**config.mk**
```make
export PLATFORM = ihp-sg13g2
export DESIGN_NAME = router_arbiter_flat
export DESIGN_NICKNAME = d
export VERILOG_FILES = /design/src/rtl/router_arbiter_if.sv /design/src/rtl/router_arbiter.sv /design/src/flat_wrapper.sv
export SDC_FILE = /design/constraint.sdc
export NUM_CORES = 1
export LEC_CHECK = 0
export BUFFER_PORTS_ARGS = -buffer_cell sg13g2_buf_2
export CELL_PAD_IN_SITES_DETAIL_PLACEMENT = 1
export CELL_PAD_IN_SITES_GLOBAL_PLACEMENT = 2
export CORE_MARGIN = 25
export CORE_UTILIZATION = 27
export CTS_CLUSTER_SIZE = 5
export DETAILED_ROUTE_END_ITERATION = 6
export PLACE_DENSITY = 0.78
export REMOVE_ABC_BUFFERS = 1
export SLEW_MARGIN = 20
export SYNTH_ARGS = -nofsm -noshare
export SYNTH_HDL_FRONTEND = slang
export SYNTH_SLANG_ARGS = --single-unit
```
**constraint.sdc**
```tcl
create_clock -name clk -period 1.42 [get_ports clk]
set_input_delay 0.142 -clock clk [delete_from_list [all_inputs] [get_ports clk]]
set_output_delay 0.142 -clock clk [all_outputs]
set_load 0.02 [all_outputs]
```
**src/rtl/router_arbiter_if.sv**
```systemverilog
// Requester-side handshake and router-side output bus of the round-robin arbiter.
// The dbg_* signals expose the arbiter FSM so checkers can observe it directly.
interface router_arbiter_if #(
    parameter int DATA_WIDTH = 32
);
    logic [3:0]            req_valid;
    logic [DATA_WIDTH-1:0] req_data0;
    logic [DATA_WIDTH-1:0] req_data1;
    logic [DATA_WIDTH-1:0] req_data2;
    logic [DATA_WIDTH-1:0] req_data3;
    logic [1:0]            req_addr0;
    logic [1:0]            req_addr1;
    logic [1:0]            req_addr2;
    logic [1:0]            req_addr3;
    logic [3:0]            req_ready;

    logic                  d_en;
    logic [1:0]            addr;
    logic [DATA_WIDTH-1:0] din;
    logic [1:0]            grant_id;

    logic                  dbg_busy;
    logic [1:0]            dbg_owner;
    logic [4:0]            dbg_cnt;

    // Handshake: a beat of requester i transfers in any cycle where
    // req_valid[i] && req_ready[i]; req_ready is combinational and one-hot
    // or zero, and a requester holds valid/data/addr stable until accepted.
    modport master (
        output req_valid, req_data0, req_data1, req_data2, req_data3,
        output req_addr0, req_addr1, req_addr2, req_addr3,
        input  req_ready, d_en, addr, din, grant_id,
        input  dbg_busy, dbg_owner, dbg_cnt
    );

    modport slave (
        input  req_valid, req_data0, req_data1, req_data2, req_data3,
        input  req_addr0, req_addr1, req_addr2, req_addr3,
        output req_ready, d_en, addr, din, grant_id,
        output dbg_busy, dbg_owner, dbg_cnt
    );
endinterface

```
**src/rtl/router_arbiter.sv**
```systemverilog
// Round-robin arbiter with burst limit feeding the single input of a 4-way router.
// One beat is accepted per cycle whenever any requester is valid; output is registered.
module router_arbiter #(
    parameter int DATA_WIDTH = 32,
    parameter int MAX_BURST  = 4
) (
    input  logic             clk,
    input  logic             reset,
    router_arbiter_if.slave  bus
);
    localparam logic [4:0] MAX_B = 5'(MAX_BURST);

    typedef enum logic {
        IDLE  = 1'b0,
        BURST = 1'b1
    } state_e;

    state_e                state_q, state_d;
    logic [1:0]            owner_q, owner_d;
    logic [4:0]            cnt_q,   cnt_d;
    logic                  d_en_q,  d_en_d;
    logic [1:0]            addr_q,  addr_d;
    logic [DATA_WIDTH-1:0] din_q,   din_d;
    logic [1:0]            gid_q,   gid_d;

    logic [DATA_WIDTH-1:0] data_arr [4];
    logic [1:0]            addr_arr [4];
    logic                  cont;
    logic                  win_vld;
    logic [1:0]            win_idx;
    logic [1:0]            cand;

    always_comb begin
        data_arr[0] = bus.req_data0;
        data_arr[1] = bus.req_data1;
        data_arr[2] = bus.req_data2;
        data_arr[3] = bus.req_data3;
        addr_arr[0] = bus.req_addr0;
        addr_arr[1] = bus.req_addr1;
        addr_arr[2] = bus.req_addr2;
        addr_arr[3] = bus.req_addr3;
    end

    // Winner selection. The rotate search scans owner+4 (the owner itself)
    // first and owner+1 last, so the lowest offset overrides and an owner that
    // exhausted its burst is only picked when nobody else is valid.
    always_comb begin
        cont    = (state_q == BURST) && bus.req_valid[owner_q] && (cnt_q < MAX_B);
        win_vld = 1'b0;
        win_idx = owner_q;
        cand    = owner_q;
        if (cont) begin
            win_vld = 1'b1;
        end else begin
            for (int k = 4; k >= 1; k--) begin
                cand = owner_q + 2'(k);
                if (bus.req_valid[cand]) begin
                    win_vld = 1'b1;
                    win_idx = cand;
                end
            end
        end
    end

    always_comb begin
        state_d = state_q;
        owner_d = owner_q;
        cnt_d   = cnt_q;
        d_en_d  = 1'b0;
        addr_d  = 2'b00;
        din_d   = '0;
        gid_d   = gid_q;
        if (win_vld) begin
            state_d = BURST;
            if (cont) begin
                cnt_d = cnt_q + 5'd1;
            end else begin
                owner_d = win_idx;
                cnt_d   = 5'd1;
            end
            d_en_d = 1'b1;
            addr_d = addr_arr[win_idx];
            din_d  = data_arr[win_idx];
            gid_d  = win_idx;
        end else begin
            state_d = IDLE;
            cnt_d   = 5'd0;
        end
    end

    always_ff @(posedge clk) begin
        if (reset) begin
            state_q <= IDLE;
            owner_q <= 2'd3;
            cnt_q   <= 5'd0;
            d_en_q  <= 1'b0;
            addr_q  <= 2'b00;
            din_q   <= '0;
            gid_q   <= 2'd0;
        end else begin
            state_q <= state_d;
            owner_q <= owner_d;
            cnt_q   <= cnt_d;
            d_en_q  <= d_en_d;
            addr_q  <= addr_d;
            din_q   <= din_d;
            gid_q   <= gid_d;
        end
    end

    // Acceptance is suppressed during reset so no beat is lost into a cleared register.
    assign bus.req_ready = (win_vld && !reset) ? (4'b0001 << win_idx) : 4'b0000;
    assign bus.d_en      = d_en_q;
    assign bus.addr      = addr_q;
    assign bus.din       = din_q;
    assign bus.grant_id  = gid_q;
    assign bus.dbg_busy  = (state_q == BURST);
    assign bus.dbg_owner = owner_q;
    assign bus.dbg_cnt   = cnt_q;
endmodule
```
**src/flat_wrapper.sv**
```systemverilog
// flat-port wrapper written by rule: the top's interface ports become plain ports
module router_arbiter_flat 
#(
    parameter int DATA_WIDTH = 32,
    parameter int MAX_BURST  = 4
)
  (clk, reset, bus_req_valid, bus_req_data0, bus_req_data1, bus_req_data2, bus_req_data3, bus_req_addr0, bus_req_addr1, bus_req_addr2, bus_req_addr3, bus_req_ready, bus_d_en, bus_addr, bus_din, bus_grant_id, bus_dbg_busy, bus_dbg_owner, bus_dbg_cnt);
  router_arbiter_if #(.DATA_WIDTH(DATA_WIDTH)) bus_i ();
  input  logic clk;
  input  logic reset;
  input wire logic [$bits(bus_i.req_valid)-1:0] bus_req_valid;
  input wire logic [$bits(bus_i.req_data0)-1:0] bus_req_data0;
  input wire logic [$bits(bus_i.req_data1)-1:0] bus_req_data1;
  input wire logic [$bits(bus_i.req_data2)-1:0] bus_req_data2;
  input wire logic [$bits(bus_i.req_data3)-1:0] bus_req_data3;
  input wire logic [$bits(bus_i.req_addr0)-1:0] bus_req_addr0;
  input wire logic [$bits(bus_i.req_addr1)-1:0] bus_req_addr1;
  input wire logic [$bits(bus_i.req_addr2)-1:0] bus_req_addr2;
  input wire logic [$bits(bus_i.req_addr3)-1:0] bus_req_addr3;
  output wire logic [$bits(bus_i.req_ready)-1:0] bus_req_ready;
  output wire logic [$bits(bus_i.d_en)-1:0] bus_d_en;
  output wire logic [$bits(bus_i.addr)-1:0] bus_addr;
  output wire logic [$bits(bus_i.din)-1:0] bus_din;
  output wire logic [$bits(bus_i.grant_id)-1:0] bus_grant_id;
  output wire logic [$bits(bus_i.dbg_busy)-1:0] bus_dbg_busy;
  output wire logic [$bits(bus_i.dbg_owner)-1:0] bus_dbg_owner;
  output wire logic [$bits(bus_i.dbg_cnt)-1:0] bus_dbg_cnt;
  assign bus_i.req_valid = bus_req_valid;
  assign bus_i.req_data0 = bus_req_data0;
  assign bus_i.req_data1 = bus_req_data1;
  assign bus_i.req_data2 = bus_req_data2;
  assign bus_i.req_data3 = bus_req_data3;
  assign bus_i.req_addr0 = bus_req_addr0;
  assign bus_i.req_addr1 = bus_req_addr1;
  assign bus_i.req_addr2 = bus_req_addr2;
  assign bus_i.req_addr3 = bus_req_addr3;
  assign bus_req_ready = bus_i.req_ready;
  assign bus_d_en = bus_i.d_en;
  assign bus_addr = bus_i.addr;
  assign bus_din = bus_i.din;
  assign bus_grant_id = bus_i.grant_id;
  assign bus_dbg_busy = bus_i.dbg_busy;
  assign bus_dbg_owner = bus_i.dbg_owner;
  assign bus_dbg_cnt = bus_i.dbg_cnt;
  router_arbiter #(.DATA_WIDTH(DATA_WIDTH), .MAX_BURST(MAX_BURST)) u_core (.clk(clk), .reset(reset), .bus(bus_i));
endmodule
```
==> results of run 1 <==
[worst paths after layout]
kind	start	endpoint	cells past startpoint
worst max-delay path	u_core.bus.dbg_owner[0]$_SDFFE_PP1P_	bus_req_ready[2]	8
worst min register to register	u_core.bus.dbg_cnt[0]$_SDFF_PP0_	u_core.bus.dbg_cnt[0]$_SDFF_PP0_	1
worst max register to register	u_core.bus.dbg_owner[0]$_SDFFE_PP1P_	u_core.bus.din[29]$_SDFF_PP0_	10
worst min-delay path	reset	u_core.bus.grant_id[0]$_SDFFE_PP0P_	2
[power by group through the flow]
stage | registers [µW] | clock network, µW | logic (µW)
floorplan | 2080 | 0 | 989
global route | 1980 | 946 | 2770
finish | 1970 | 862 | 2580
detailed placement | 1980 | 0 | 2300
global placement | 1980 | 0 | 2230
CTS | 1970 | 890 | 2400
[logic make-up after synthesis]
kind of cell    count (synthesis)  share of synthesized area
compound gates                218                      0.267
xor+xnor                        2                    0.00369
buf+inv                        89                      0.116
flops                          44                      0.274
mux                             2                    0.00714
other cells                     2                    0.00184
simple gates                  275                      0.331
[flip-flops by register name (all words and copies together), names as in the netlist]
name,cells
u_core.bus.grant_id,2
u_core.bus.dbg_busy,1
u_core.bus.dbg_owner,2
u_core.bus.din,32
u_core.bus.addr,2
u_core.bus.dbg_cnt,5
[what timing repair did]
item                                    CTS  global route
resized for setup                        34            62
endpoints found under the hold margin     0             0
setup buffers                            17             4
endpoints found under the setup margin   39            39
pin swaps                                 7            23
[synthesized netlist by cell type]
library cell,count,area (µm²)
nand3_1,69,626
and3_2,2,25.4
a22oi_1,68,738
nor4_2,1,21.8
xor2_1,1,14.5
buf_2,18,163
tielo,1,7.26
a21o_1,2,25.4
o21ai_1,73,662
nor2_1,71,515
buf_1,51,370
or2_1,1,9.07
nand2_1,8,58.1
nor3_1,79,717
nand2b_1,8,72.6
buf_16,2,90.7
a21oi_1,75,680
mux2_1,1,18.1
nand4_1,1,10.9
mux4_1,1,38.1
nor3_2,31,506
tiehi,1,7.26
buf_4,7,102
nor2b_1,3,27.2
inv_1,4,21.8
xnor2_1,1,14.5
dfrbpq_1,44,2160
or4_1,1,14.5
buf_8,7,165
[layer usage]
layer,wire length (µm),vias up,share of wire
Metal3,14800,178,0.44
Metal2,17800,2932,0.53
Metal4,891,4,0.027
Metal5,21,-,0.00063
Metal1,-,2986,-
[layout make-up]
class                      count  area share
clock inverter                 4     0.00183
tie                           46      0.0280
timing repair buffer         375       0.340
multi-input combinational    497       0.429
inverter                       4     0.00213
clock buffer                   9      0.0178
sequential                    44       0.181
[per-stage QoR]
stage | area (µm²) | utilization | cells
after global routing | 11900 | 0.422 | 979
after detailed placement | 11000 | 0.388 | 946
after global placement | 11000 | 0.388 | 944
final | 11900 | 0.422 | 979
after CTS | 11500 | 0.407 | 976
after floorplan | 7310 | - | 591
==> results.py, run 1 <==
metrics = {
    "status": {
        "status": "complete, but fails checks",
        "violations": "setup timing",
    },
    "power": {
        "power.density_nw_per_um2": 454,
        "power_frac_seq": 0.364,
        "internal-power_uw": 3630,
        "p_leak_uw": 0.997,
        "finalPower_uw": 5410,
        "switching_share": 0.330,
        "max-vdd-ir-drop_mv": 10.8,
        "p_clk_frac": 0.159,
        "p_switching_uw": 1790,
        "combPwrFrac": 0.477,
    },
    "grt": {
        "metal2_usage": 0.222,
        "grt_pass1_wl_um": 48300,
        "grtUsagemetal3": 0.137,
        "grt_pass1_vias": 6440,
        "antenna_found_initial": 0,
        "top_usage_layer": "Metal2",
        "grtUsagemetal4": 0.000545,
        "grt_max_degree": 9,
        "overflow": 0,
        "grt_usage": 0.0876,
    },
    "setup_path": {
        "worst_path_max_delay_cell": "mux4_1",
        "cpLargestDelayFamily": "simple AND/OR/NAND/NOR gates",
        "cp.required_ns": 1.28,
        "crit_buf_inv": 3,
        "cp_max_fo": 4,
        "max_stage_delay_ns": 0.23,
        "cp.arrival_ns": 1.37,
        "end_kind": "primary output",
        "crit_type": "flop to primary output",
        "r2r_slack_ns": -0.09,
        "path_cells": "mux4_1, and3_2, or4_1, nand3_1, buf_4, buf_8, nor3_2, buf_2",
        "start_kind": "flop",
    },
    "place": {
        "portBuffers": 190,
        "place_ws_ns": -0.365,
        "gp_congestion": 0.588,
        "dpl.hpwl_um": 26700,
    },
    "sta": {
        "max_freq_mhz": 662,
        "final.setup.tns_ns": -1.12,
        "setup_slack_ns": -0.0915,
        "rsz0062_at_grt": "true",
        "finClkSkew_ns": 0.00466,
        "fanout_violations": 0,
        "period_share": 1.06,
        "post-route-min-period_ns": 1.51,
        "slew_headroom": 0.916,
        "tightest_slew_ns": 0.210,
        "finalSetupViolations": 33,
        "finalHoldViolations": 0,
        "slew_violations": 0,
        "hold_slack_ns": 0.131,
    },
    "cts": {
        "path_clk_slew_ns": 0.03,
        "cts_made_buffers": 9,
        "clk_latency_ns": 0.18,
        "h-tree-depth": 3,
        "clockRootBuffer": "buf_8",
        "cts_sinks": 44,
        "cts_tree": "built",
        "postCtsHoldBufs": 0,
        "clock_path_buffers": 2,
    },
    "floorplan": {
        "die_w_um": 221,
        "design.core.area_um2": 28300,
        "io_pins": 191,
        "die_h_um": 221,
        "row_count": 44,
        "dieArea_um2": 48800,
        "start_util": 0.279,
        "nWellTaps": 0,
    },
    "final_layout": {
        "layout_commonest_cell": "buf_2",
        "regArea_um2": 2160,
        "final_cell_mix": "buf_2 (227), buf_1 (88), o21ai_1 (73), nor2_1 (70), nand3_1 (69)",
        "syn_to_final_growth_pct": 51.3,
        "multi_input_area_um2": 5120,
        "drive_above_1_share": 0.392,
        "fillers": 2142,
        "nNetsFinal": 1119,
        "antennaDiodeCount": 0,
    },
    "route": {
        "dr.pass1.iters": 5,
        "drt-total-wl_um": 33500,
        "wl_per_cell_um": 34.2,
        "initialDrtViolationCount": 429,
        "num_vias": 6100,
        "antenna_left": 0,
        "vias_per_cell": 6.23,
        "drc": 0,
    },
    "yosys": {
        "syn_area_per_cell_um2": 12.5,
        "synth_warnings": 1,
        "ys_types": 29,
        "synth_seq_cells": 44,
        "synthCells": 632,
        "ys_seq_area_frac": 0.274,
        "syn_area_um2": 7880,
    },
    "run": {
        "maxCapViolations": 0,
    },
    "worst_hold_path": {
        "worstHoldPathType": "primary input to flop",
    },
}
(Power assumes the default switching activity.)
==> inputs of run 2 (changes only) <==
--- a/config.mk
+++ b/config.mk
@@ -5,13 +5,13 @@
 export SDC_FILE = /design/constraint.sdc
 export NUM_CORES = 1
 export LEC_CHECK = 0
-export BUFFER_PORTS_ARGS = -buffer_cell sg13g2_buf_2
 export CELL_PAD_IN_SITES_DETAIL_PLACEMENT = 1
 export CELL_PAD_IN_SITES_GLOBAL_PLACEMENT = 2
 export CORE_MARGIN = 25
-export CORE_UTILIZATION = 27
+export CORE_UTILIZATION = 34
 export CTS_CLUSTER_SIZE = 5
 export DETAILED_ROUTE_END_ITERATION = 6
+export DONT_BUFFER_PORTS = 1
 export PLACE_DENSITY = 0.78
 export REMOVE_ABC_BUFFERS = 1
 export SLEW_MARGIN = 20
==> run 2 against run 1 <==
Compared with the run above: the run still ends with setup timing unresolved; global-route usage grew 0.44 points; utilization grew 2.5 points; clock power shrank 2.6%; worst hold slack lost 0.11 ns.
==> results.py, run 2 (synthesis gave the netlist of run 1 again) <==
metrics = {
    "run": {
        "maxCapViolations": 0,
    },
    "sta": {
        "final.setup.tns_ns": -0.352,
        "rsz0062_at_grt": "true",
        "tightest_slew_ns": 0.243,
        "post-route-min-period_ns": 1.48,
        "hold_slack_ns": 0.0251,
        "period_share": 1.04,
        "slew_headroom": 0.903,
        "finalSetupViolations": 15,
        "finClkSkew_ns": 0.00406,
        "fanout_violations": 0,
        "finalHoldViolations": 0,
        "max_freq_mhz": 677,
        "slew_violations": 0,
        "setup_slack_ns": -0.0573,
    },
    "route": {
        "dr.pass1.iters": 4,
        "wl_metal2_um": 16100,
        "antenna_left": 0,
        "drt-total-wl_um": 29400,
        "wl_per_cell_um": 38.2,
        "drc": 0,
        "vias_per_cell": 6.96,
        "initialDrtViolationCount": 523,
        "wl_metal4_um": 1040,
        "metal3WireLength_um": 12300,
        "num_vias": 5368,
    },
    "final_layout": {
        "nNetsFinal": 911,
        "final_cell_mix": "o21ai_1 (73), nor2_1 (70), nand3_1 (69), a22oi_1 (68), nor3_2 (66)",
        "fin_cells": 771,
        "layout_commonest_cell": "o21ai_1",
        "syn_to_final_growth_pct": 26.8,
        "final_core_util": 0.447,
        "multi_input_area_um2": 5130,
        "regArea_um2": 2160,
        "drive_above_1_share": 0.265,
        "largest_reg_flops": 32,
        "antennaDiodeCount": 0,
        "fillers": 1676,
    },
    "floorplan": {
        "nWellTaps": 0,
        "io_pins": 191,
        "row_count": 39,
        "dieArea_um2": 40900,
        "start_util": 0.352,
        "die_w_um": 202,
        "die_h_um": 202,
        "design.core.area_um2": 22400,
    },
    "cts": {
        "h-tree-depth": 3,
        "cts_sinks": 44,
        "cts_made_buffers": 9,
        "clk_latency_ns": 0.18,
        "cts_tree": "built",
        "path_clk_slew_ns": 0.03,
        "clockRootBuffer": "buf_8",
        "clock_path_buffers": 2,
    },
    "grt": {
        "grt_max_degree": 9,
        "grt_usage": 0.0920,
        "grt_pass1_wl_um": 42900,
        "grt_pass1_vias": 5413,
        "overflow": 0,
        "antenna_found_initial": 0,
    },
    "power": {
        "p_clk_frac": 0.170,
        "combPwrFrac": 0.405,
        "power.density_nw_per_um2": 495,
        "p_leak_uw": 0.751,
        "switching_share": 0.322,
        "power_frac_seq": 0.425,
        "internal-power_uw": 3350,
        "max-vdd-ir-drop_mv": 13.1,
        "p_switching_uw": 1590,
    },
    "setup_path": {
        "cp_max_fo": 8,
        "start_kind": "flop",
        "cp.arrival_ns": 1.53,
        "end_kind": "flop",
        "cp.required_ns": 1.47,
        "crit_type": "flop to flop",
    },
    "place": {
        "placedCellCount": 740,
        "place_ws_ns": -0.324,
        "gp_congestion": 0.548,
        "portBuffers": 0,
        "dpl.hpwl_um": 23800,
    },
    "status": {
        "violations": "setup timing",
        "status": "complete, but fails checks",
    },
    "worst_hold_path": {
        "worstHoldPathType": "primary input to flop",
    },
}
## run 2: cell type report
| cell class | instances | share of cell area |
|---|---|---|
| inverter | 4 | 0.00236 |
| tie | 46 | 0.0334 |
| timing repair buffer | 167 | 0.211 |
| clock buffer | 9 | 0.0213 |
| sequential | 44 | 0.216 |
| clock inverter | 4 | 0.00218 |
| multi-input combinational | 497 | 0.514 |
## run 2: power by group through the flow
stage	combinational, µW	sequential [µW]	clock, µW
floorplan	989	2080	0
global placement	1630	2130	0
detailed placement	1690	2130	0
CTS	1790	2110	882
global route	2170	2120	926
finish	2000	2100	840
## run 2: metal layers
layer	vias up	part of all wire	track usage
Metal5	-	0.00048	0
Metal4	2	0.035	0.00232
Metal3	193	0.42	0.137
Metal2	2598	0.55	0.241
Metal1	2575	-	-
## run 2: final timing paths
path,startpoint,end,slack (ns),cells after the start
max,u_core.bus.dbg_owner[0]$_SDFFE_PP1P_,u_core.bus.grant_id[1]$_SDFFE_PP0P_,-0.06,10
min,reset,u_core.bus.dbg_cnt[2]$_SDFF_PP0_,0.03,1
max reg2reg,u_core.bus.dbg_owner[0]$_SDFFE_PP1P_,u_core.bus.grant_id[1]$_SDFFE_PP0P_,-0.06,10
min reg2reg,u_core.bus.dbg_cnt[1]$_SDFF_PP0_,u_core.bus.dbg_cnt[1]$_SDFF_PP0_,0.42,2
## run 2: worst max-delay path: stages (launching register included)
cell      delay [ns]
dfrbpq_2        0.20
mux4_1          0.24
and3_2          0.11
buf_2           0.09
buf_8           0.09
o21ai_1         0.21
buf_1           0.12
buf_1           0.06
buf_1           0.07
o21ai_1         0.08
nor2_1          0.07
## run 2: per-stage QoR
stage	total power (µW)	instance area (µm²)
2_1_floorplan	3070	7310
3_3_place_gp	3760	8950
3_5_place_dp	3820	8980
4_1_cts	4790	9520
5_1_grt	5210	9990
6_report	4940	9990
## run 2: what timing repair did
item,in CTS,in global routing
setup buffers,12,7
pin swaps,6,21
hold endpoints to repair,1,0
hold buffers,2,0
setup endpoints to repair,39,40
gates resized for setup,34,76
==> inputs of run 3 (changes only) <==
--- a/config.mk
+++ b/config.mk
@@ -12,7 +12,7 @@
 export CTS_CLUSTER_SIZE = 5
 export DETAILED_ROUTE_END_ITERATION = 6
 export DONT_BUFFER_PORTS = 1
-export PLACE_DENSITY = 0.78
+export PLACE_DENSITY_LB_ADDON = 0.1
 export REMOVE_ABC_BUFFERS = 1
 export SLEW_MARGIN = 20
 export SYNTH_ARGS = -nofsm -noshare
==> run 3 against run 2 <==
Compared with the run above: the run still ends with setup timing unresolved; flip-flop and latch count stayed put; count of clock-buffer cells in the layout is the same; sequential power about the same; clock skew is 0.0032 ns higher; combinational power shrank 2%.
==> results.py, run 3 (synthesis gave the netlist of run 1 again) <==
metrics = {
    "sta": {
        "period_share": 1.02,
        "fanout_violations": 0,
        "finClkSkew_ns": 0.00724,
        "slew_headroom": 0.907,
        "tightest_slew_ns": 0.234,
        "slew_violations": 0,
        "setup_slack_ns": -0.0293,
        "max_freq_mhz": 690,
        "finalSetupViolations": 7,
        "post-route-min-period_ns": 1.45,
        "finalHoldViolations": 0,
        "final.setup.tns_ns": -0.0891,
        "hold_slack_ns": 0.0525,
        "rsz0062_at_grt": "true",
    },
    "cts": {
        "clock_path_buffers": 2,
        "path_clk_slew_ns": 0.04,
        "cts_sinks": 44,
        "h-tree-depth": 3,
        "cts_tree": "built",
        "clockRootBuffer": "buf_8",
        "clk_latency_ns": 0.19,
        "cts_made_buffers": 9,
    },
    "power": {
        "p_leak_uw": 0.759,
        "power.density_nw_per_um2": 500,
        "max-vdd-ir-drop_mv": 11.5,
    },
    "final_layout": {
        "nNetsFinal": 903,
        "largest_reg_flops": 32,
        "antennaDiodeCount": 0,
        "fillers": 1677,
        "syn_to_final_growth_pct": 24.7,
        "drive_above_1_share": 0.236,
        "final_cell_mix": "o21ai_1 (73), buf_1 (72), nor2_1 (70), a21oi_1 (69), nand3_1 (69)",
        "layout_commonest_cell": "o21ai_1",
    },
    "setup_path": {
        "end_kind": "primary output",
        "cp.arrival_ns": 1.31,
        "crit_type": "flop to primary output",
        "cp.required_ns": 1.28,
        "cp_max_fo": 3,
        "start_kind": "flop",
    },
    "floorplan": {
        "nWellTaps": 0,
        "die_h_um": 202,
        "start_util": 0.352,
        "design.core.area_um2": 22400,
        "dieArea_um2": 40900,
        "die_w_um": 202,
        "io_pins": 191,
        "row_count": 39,
    },
    "route": {
        "drc": 0,
        "wl_per_cell_um": 38.6,
        "dr.pass1.iters": 4,
        "vias_per_cell": 6.89,
        "drt-total-wl_um": 29400,
        "num_vias": 5256,
        "antenna_left": 0,
        "initialDrtViolationCount": 410,
    },
    "status": {
        "violations": "setup timing",
        "status": "complete, but fails checks",
    },
    "grt": {
        "overflow": 0,
        "grt_pass1_wl_um": 42900,
        "grt_usage": 0.0929,
        "grt_max_degree": 9,
        "antenna_found_initial": 0,
        "grt_pass1_vias": 5297,
    },
    "place": {
        "portBuffers": 0,
        "dpl.hpwl_um": 23600,
        "gp_congestion": 0.564,
    },
    "run": {
        "maxCapViolations": 0,
    },
    "worst_hold_path": {
        "worstHoldPathType": "primary input to flop",
    },
}
[run 3: cell types whose count changed in the layout (fill, tap and decap cells not counted), moves of 2 or more]
| cell | before | now |
|---|---|---|
| a21o_1 | 0 | 2 |
| a21o_2 | 2 | 0 |
| a21oi_1 | 63 | 69 |
| a21oi_2 | 12 | 6 |
| buf_1 | 60 | 72 |
| buf_16 | 1 | 3 |
| buf_2 | 45 | 37 |
| buf_4 | 23 | 15 |
| buf_8 | 45 | 39 |
| inv_4 | 0 | 2 |
| nor3_1 | 44 | 42 |
| nor3_2 | 66 | 68 |
[run 3: path summary, 6_finish.rpt]
kind / slack [ns] / to / depth (start not counted) / startpoint
setup / recovery: -0.03 / bus_req_ready[3] / 7 / u_core.bus.dbg_owner[0]$_SDFFE_PP1P_
setup reg to reg: -0.01 / u_core.bus.din[7]$_SDFF_PP0_ / 9 / u_core.bus.dbg_owner[0]$_SDFFE_PP1P_
hold reg to reg: 0.41 / u_core.bus.dbg_cnt[0]$_SDFF_PP0_ / 1 / u_core.bus.dbg_cnt[0]$_SDFF_PP0_
hold / removal: 0.05 / u_core.bus.dbg_owner[1]$_SDFFE_PP1P_ / 1 / reset
[run 3: per-stage QoR]
step	total power (µW)	setup WS (ns)	util	area (µm²)	std cells
final	4910	-0.0293	0.439	9830	763
after global routing	5170	-0.0959	0.439	9830	763
after CTS	4720	-0.0234	0.414	9260	756
after detailed placement	3800	-0.0432	0.397	8880	734
after global placement	3760	0.0196	0.397	8880	734
after floorplan	3070	-1.11	-	7310	591
[run 3: timing repair]
action                     4_1_cts  5_1_grt
gates resized for setup         16       75
setup buffers                    8        6
hold buffers                     1        1
hold endpoints to repair         3        1
setup endpoints to repair       21       39
pin swaps                        8       29
[run 3: critical path: stages, from the launching register on]
cell and delay (ns):
dfrbpq_2 0.20, mux4_1 0.23, and3_2 0.10, or4_1 0.22, and3_2 0.11, buf_8 0.08, nor3_2 0.06, buf_2 0.12
[run 3: metal layers]
metal,routed length [µm],vias to the layer above,global-route usage,share of wire
Metal1,-,2556,-,-
Metal3,12900,171,0.143,0.44
Metal5,0,-,0,0
Metal2,15200,2529,0.232,0.52
Metal4,1340,0,0.00707,0.046
[run 3: cell type report]
type                            instances  area [µm²]  area share
Clock inverter                          4        21.8     0.00222
Sequential cell                        44        2160       0.220
Multi-Input combinational cell        497        5110       0.520
Clock buffer                            9         212      0.0216
Tie cell                               46         334      0.0340
Timing Repair Buffer                  159        1950       0.199
Inverter                                4        32.7     0.00332
[run 3: power by group]
part           internal (µW)  switching, µW
registers               1920            172
logic                    927           1030
clock network            475            380
total                   3320           1590
